==> src/rtl/health_link_controller.sv <==
// Session FSM for a serial health-data link plus an independent round-robin
// abnormality warning scheduler.
module health_link_controller #(
  parameter int FRAME_BITS = 8,
  parameter int TIMEOUT    = 16,
  parameter int WARN_HOLD  = 4
) (
  input  logic                  clock,
  input  logic                  reset,
  input  logic                  request,
  input  logic                  confirm,
  input  logic                  inputdata,
  input  logic [5:0]            abnormalityVector,
  output logic [FRAME_BITS-1:0] frame,
  output logic                  frameValid,
  output logic                  busy,
  output logic                  timeoutErr,
  output logic [2:0]            state,
  output logic [2:0]            abnormalityWarning,
  output logic [2:0]            abnormalityCount
);
  localparam int TW = (TIMEOUT > 1) ? $clog2(TIMEOUT) : 1;
  localparam int BW = (FRAME_BITS > 1) ? $clog2(FRAME_BITS) : 1;
  localparam int HW = (WARN_HOLD > 1) ? $clog2(WARN_HOLD) : 1;

  typedef enum logic [2:0] {
    IDLE = 3'd0, WAIT_CONFIRM = 3'd1, RECEIVE = 3'd2, DELIVER = 3'd3, ERROR = 3'd4
  } state_t;

  state_t                curState;
  logic [TW-1:0]         tCnt;
  logic [BW-1:0]         bitCnt;
  logic [FRAME_BITS-1:0] shiftReg;
  logic [2:0]            lastIdx;
  logic [HW-1:0]         holdCnt;
  logic [2:0]            nextIdx;
  logic [3:0]            cand;

  assign state = curState;

  always_ff @(posedge clock or posedge reset) begin
    if (reset) begin
      curState   <= IDLE;
      tCnt       <= '0;
      bitCnt     <= '0;
      shiftReg   <= '0;
      frame      <= '0;
      frameValid <= 1'b0;
      busy       <= 1'b0;
      timeoutErr <= 1'b0;
    end else begin
      frameValid <= 1'b0;
      case (curState)
        IDLE: if (request) begin
          curState <= WAIT_CONFIRM;
          busy     <= 1'b1;
          tCnt     <= '0;
        end
        WAIT_CONFIRM: begin
          if (!request) begin
            curState <= IDLE;
            busy     <= 1'b0;
          end else if (confirm) begin
            curState <= RECEIVE;
            bitCnt   <= '0;
            shiftReg <= '0;
          end else if (tCnt == TW'(TIMEOUT - 1)) begin
            curState   <= ERROR;
            timeoutErr <= 1'b1;
          end else begin
            tCnt <= tCnt + 1'b1;
          end
        end
        RECEIVE: begin
          if (!request) begin
            curState <= IDLE;
            busy     <= 1'b0;
          end else begin
            shiftReg <= {shiftReg[FRAME_BITS-2:0], inputdata};
            bitCnt   <= bitCnt + 1'b1;
            if (bitCnt == BW'(FRAME_BITS - 1)) begin
              frame      <= {shiftReg[FRAME_BITS-2:0], inputdata};
              frameValid <= 1'b1;
              curState   <= DELIVER;
            end
          end
        end
        DELIVER: begin
          // Next frame starts straight away; the earlier confirm still holds.
          if (request) begin
            curState <= RECEIVE;
            bitCnt   <= '0;
            shiftReg <= '0;
          end else begin
            curState <= IDLE;
            busy     <= 1'b0;
          end
        end
        ERROR: if (!request) begin
          curState   <= IDLE;
          busy       <= 1'b0;
          timeoutErr <= 1'b0;
        end
        default: begin
          curState   <= IDLE;
          busy       <= 1'b0;
          timeoutErr <= 1'b0;
        end
      endcase
    end
  end

  // First set bit strictly after lastIdx, wrapping; descending loop so the nearest wins.
  always_comb begin
    nextIdx = lastIdx;
    cand    = '0;
    for (int k = 6; k >= 1; k--) begin
      cand = {1'b0, lastIdx} + 4'(k);
      if (cand >= 4'd6) cand = cand - 4'd6;
      if (abnormalityVector[cand[2:0]]) nextIdx = cand[2:0];
    end
  end

  always_ff @(posedge clock or posedge reset) begin
    if (reset) begin
      lastIdx            <= 3'd5;
      holdCnt            <= '0;
      abnormalityWarning <= 3'd0;
      abnormalityCount   <= 3'd0;
    end else begin
      abnormalityCount <= 3'($countones(abnormalityVector));
      if (abnormalityVector == 6'd0) begin
        abnormalityWarning <= 3'd0;
        holdCnt            <= '0;
      end else if (abnormalityWarning == 3'd0 || holdCnt == HW'(WARN_HOLD - 1)) begin
        abnormalityWarning <= nextIdx + 3'd1;
        lastIdx            <= nextIdx;
        holdCnt            <= '0;
      end else begin
        holdCnt <= holdCnt + 1'b1;
      end
    end
  end
endmodule

==> config.mk <==
export PLATFORM = ihp-sg13g2
export DESIGN_NAME = health_link_controller
export DESIGN_NICKNAME = d
export VERILOG_FILES = /design/src/rtl/health_link_controller.sv
export SDC_FILE = /design/constraint.sdc
export NUM_CORES = 1
export LEC_CHECK = 0
export ABC_AREA = 1
export BUFFER_PORTS_ARGS = -buffer_cell sg13g2_buf_2
export CAP_MARGIN = 40
export CORE_UTILIZATION = 40
export DETAILED_ROUTE_END_ITERATION = 10
export GPL_ROUTABILITY_DRIVEN = 0
export HOLD_SLACK_MARGIN = 0.15
export SLEW_MARGIN = 20
export SYNTH_ARGS = -nofsm -noshare
export SYNTH_HDL_FRONTEND = slang
export SYNTH_SLANG_ARGS = --single-unit
==> constraint.sdc <==
create_clock -name clock -period 1.49 [get_ports clock]
set_clock_uncertainty 0.05 [all_clocks]
set_input_delay 0.149 -clock clock [delete_from_list [all_inputs] [get_ports clock]]
set_output_delay 0.149 -clock clock [all_outputs]
set_load 0.02 [all_outputs]
==> impl_table.tex <==
\begin{tabular}{lr}
\hline
Metric & Value \\
\hline
\multicolumn{2}{l}{\textbf{STA}} \\
\quad Final worst-path cycle share & 97.5\% \\
\quad Summed negative setup slack over all endpoints & 0 ps \\
\quad PnR worst setup slack & 37.6 ps \\
\quad Unrepaired setup endpoints after global routing & true \\
\quad Count of final setup violators & 0 \\
\quad Number of pins exceeding their max-slew limit in the final report & 0 \\
\quad Slew at the pin closest to its max-slew limit & 229 ps \\
\quad Headroom to the max-slew limit & 90.9\% \\
\quad Achievable Freq & 689 MHz \\
\quad Pins over their fanout limit & 0 \\
\quad Tightest hold margin & 169 ps \\
\quad Number of hold-slack violations in the final timing report & 0 \\
\quad Minimum clock period after layout & 1450 ps \\
\multicolumn{2}{l}{\textbf{Die}} \\
\quad Number of tap instances & 0 \\
\quad Area of the die & 18100 um2 \\
\quad Die Width & 135 um \\
\quad Number of cell rows & 26 \\
\quad I/O pin count & 31 \\
\quad Starting Density & 40.7\% \\
\quad Die span in y & 135 um \\
\quad Core Region & 9770 um2 \\
\multicolumn{2}{l}{\textbf{GRT}} \\
\quad Maximum number of pins on one net before global-route repair & 9 \\
\quad Number of antenna violations at the first check in global routing & 0 \\
\quad Global routing usage summed across all routing layers & 5.44\% \\
\quad Final global-route overflow total & 0 \\
\quad Via count of the first global-routing pass & 2068 \\
\quad First-pass GRT wire length & 11.3 mm \\
\multicolumn{2}{l}{\textbf{Synth}} \\
\quad Net count after synthesis & 295 \\
\quad Number of cells produced by synthesis & 284 \\
\quad Synthesis warning total & 1 \\
\quad Proportion of synthesized chip area in sequential cells & 48.1\% \\
\quad Number of flip-flops and latches in the synthesized netlist & 39 \\
\quad Synth cell types & 26 \\
\quad Total standard cell area after synthesis & 3980 um2 \\
\quad Mean instance size in the synthesized netlist & 14.0 um2 \\
\multicolumn{2}{l}{\textbf{Power and ir drop}} \\
\quad Peak supply drop & 8.56 mV \\
\quad Total Power & 0.00472 W \\
\quad Power per unit of standard cell area & 989 nW/um2 \\
\quad LEAKAGE & 331 nW \\
\multicolumn{2}{l}{\textbf{Placement}} \\
\quad Count of input and output buffers & 30 \\
\quad Cell Area, Placed & 4390 um2 \\
\quad Post-detail-place hpwl & 5.20 mm \\
\quad Worst-case setup slack after placement & -37.4 ps \\
\multicolumn{2}{l}{\textbf{Flow run}} \\
\quad Max-cap check violation count & 0 \\
\multicolumn{2}{l}{\textbf{Worst setup path}} \\
\quad Type of origin of the critical path & flip-flop \\
\quad Worst setup EP type & flip-flop \\
\quad Chain of cells forming the critical path & buf\_1 > o21ai\_1 > buf\_1 > nand2\_2 > o21ai\_1 > inv\_1 > nand2\_2 > nand2b\_2 > nand2\_2 > xnor2\_1 > inv\_2 > nand3\_1 > nand3\_1 > nand2\_1 \\
\quad Worst reg-to-reg path cell count & 14 \\
\quad Stage delay of the slowest cell on the critical path & 240 ps \\
\quad Flop2flop setup slack & 40 ps \\
\quad Start of the worst register-to-register path & lastIdx[0]\$\_DFFE\_PP1P\_ \\
\quad Worst path slowest cell & sg13g2\_dfrbpq\_2 \\
\quad CP Data Required Time & 1540 ps \\
\quad Endpoint of the worst-slack reg-to-reg timing path & abnormalityWarning[1]\$\_DFFE\_PP0P\_ \\
\quad Path type of the worst setup path & reg2reg \\
\quad Max FO, Critical Path & 8 \\
\quad Critical path arrival & 1510 ps \\
\quad Cell mode on critical path & sg13g2\_nand2\_2 \\
\multicolumn{2}{l}{\textbf{Clock network}} \\
\quad CTS tree & built \\
\quad Cell chosen for the clock root & sg13g2\_buf\_4 \\
\quad Source-to-sink clock delay at the later pin of the worst-skew pair & 220 ps \\
\quad Max Buffers Root-to-Sink & 2 \\
\quad Clock-pin slew reported for the worst setup and hold paths after clock tree synthesis & 40 ps \\
\quad Clock tree sinks & 39 \\
\quad H-Tree Depth & 3 \\
\quad Clock buffers created by TritonCTS & 9 \\
\multicolumn{2}{l}{\textbf{Route}} \\
\quad Residual DRC & 0 \\
\quad Post-DRT Antenna Nets & 0 \\
\quad Via density & 5.34 \\
\quad Wire per inst & 18.3 um \\
\quad First-pass DRT Iterations & 4 \\
\quad Total number of vias & 1921 \\
\quad DRC marker count from the first detailed-route iteration & 113 \\
\quad Overall routed net length & 6.59 mm \\
\multicolumn{2}{l}{\textbf{Run status}} \\
\quad Run status & completed \\
\multicolumn{2}{l}{\textbf{Finish}} \\
\quad Area growth, synth to finish & 20.0\% \\
\quad Share of post-route cells with drive strength above 1 & 25.0\% \\
\quad Non-Filler Cell Area, Final & 4770 um2 \\
\quad Ant diodes & 0 \\
\quad Nets & 372 \\
\multicolumn{2}{l}{\textbf{Hold path}} \\
\quad Worst hold path type & in2async \\
\hline
\end{tabular}
-- final cells by class --
type | instances | area (um2)
fillers | 610 | 4990
flip-flops and latches | 39 | 1910
repair buffers | 69 | 633
clock buffers | 9 | 131
inverters | 45 | 259
clock inverters | 1 | 5.44
multi-input cells | 197 | 1830
-- worst max-delay path: cells and delay by family, from the launching register on --
family                 cells  cell delay (ps)
flip-flops                 1              240
AND/OR/NAND/NOR            7              380
XOR/XNOR                   1              150
AO/OA/AOI/OAI              2              180
buffers and inverters      4              340
-- how the worst max path moves through the flow --
stage,slack (ps),to,cells after the start,startpoint
floorplan,150,abnormalityWarning[2]$_DFFE_PP0P_,15,lastIdx[1]$_DFFE_PP0P_
global placement,-0.3,abnormalityWarning[2]$_DFFE_PP0P_,18,lastIdx[0]$_DFFE_PP1P_
detailed placement,-40,abnormalityWarning[2]$_DFFE_PP0P_,13,lastIdx[0]$_DFFE_PP1P_
CTS,7,abnormalityWarning[2]$_DFFE_PP0P_,14,lastIdx[0]$_DFFE_PP1P_
global route,-130,abnormalityWarning[2]$_DFFE_PP0P_,15,lastIdx[0]$_DFFE_PP1P_
finish,40,abnormalityWarning[1]$_DFFE_PP0P_,14,lastIdx[0]$_DFFE_PP1P_
-- repair_timing --
action,in CTS,in global routing
hold endpoints to repair,7,0
pin swaps,0,13
endpoints found under the setup margin,4,6
hold buffers,5,0
setup buffers,0,9
gates resized for setup,1,24
-- cell usage after synthesis (all sizes together) --
master | number | area, um2
o21ai | 27 | 245
nor3 | 2 | 18.1
nor2b | 10 | 98.0
nand4 | 1 | 10.9
nand3b | 1 | 12.7
mux2 | 1 | 18.1
xor2 | 3 | 43.5
inv | 45 | 258
dfrbpq | 39 | 1910
nand2b | 4 | 47.2
xnor2 | 5 | 72.6
nand2 | 76 | 610
nor2 | 27 | 210
a21o | 1 | 12.7
buf | 3 | 38.1
a22oi | 6 | 65.1
a21oi | 21 | 196
nand3 | 12 | 109
-- layer usage --
layer	track usage, %	share of wire [%]	routed length [um]
Metal5	0	0	0
Metal4	0	1.5	97
Metal3	8.32	43	2870
Metal2	14.1	55	3630
-- logic make-up (layout without fill, tap and decap cells) --
family	after synthesis	after routing	share of synthesized area, %
buffers and inverters	48	124	7.44
DFF	39	39	48.1
AOI/OAI and AO/OA	55	55	13.0
muxes	1	1	0.456
and+or+nand+nor	133	133	28.1
xor gates and xnor gates	8	8	2.92
-- state kept, by name (all words and copies together), names as in the netlist, 2 cells and up --
signal / cells
bitCnt: 3
holdCnt: 2
abnormalityWarning: 3
tCnt: 4
lastIdx: 3
state: 3
frame: 8
shiftReg: 7
abnormalityCount: 3
-- cells in the final DEF, fill, tap and decap left out, types with 2 or more instances in the layout --
cell and count:
sg13g2_a21oi_1 17, sg13g2_a21oi_2 4, sg13g2_a22oi_1 6, sg13g2_buf_1 31
sg13g2_buf_2 31, sg13g2_buf_4 9, sg13g2_buf_8 2, sg13g2_dfrbpq_1 37
sg13g2_dfrbpq_2 2, sg13g2_dlygate4sd3_1 4, sg13g2_inv_1 40, sg13g2_inv_2 5
sg13g2_nand2_1 49, sg13g2_nand2_2 27, sg13g2_nand2b_1 2, sg13g2_nand2b_2 2
sg13g2_nand3_1 12, sg13g2_nor2_1 23, sg13g2_nor2_2 4, sg13g2_nor2b_1 7
sg13g2_nor2b_2 3, sg13g2_nor3_1 2, sg13g2_o21ai_1 27, sg13g2_xnor2_1 5
sg13g2_xor2_1 3
-- through the flow --
stage	instances	util, %
after floorplan	284	-
after global placement	336	45.0
after detailed placement	336	45.0
after CTS	351	47.2
after global routing	360	48.9
final	360	48.9
-- report_power, final --
part,internal [W],switching [W]
logic,0.000883,0.00129
registers,0.00194,0.000162
clock network,0.000223,0.000222
Note: power is estimated with default switching activity, not from simulation.
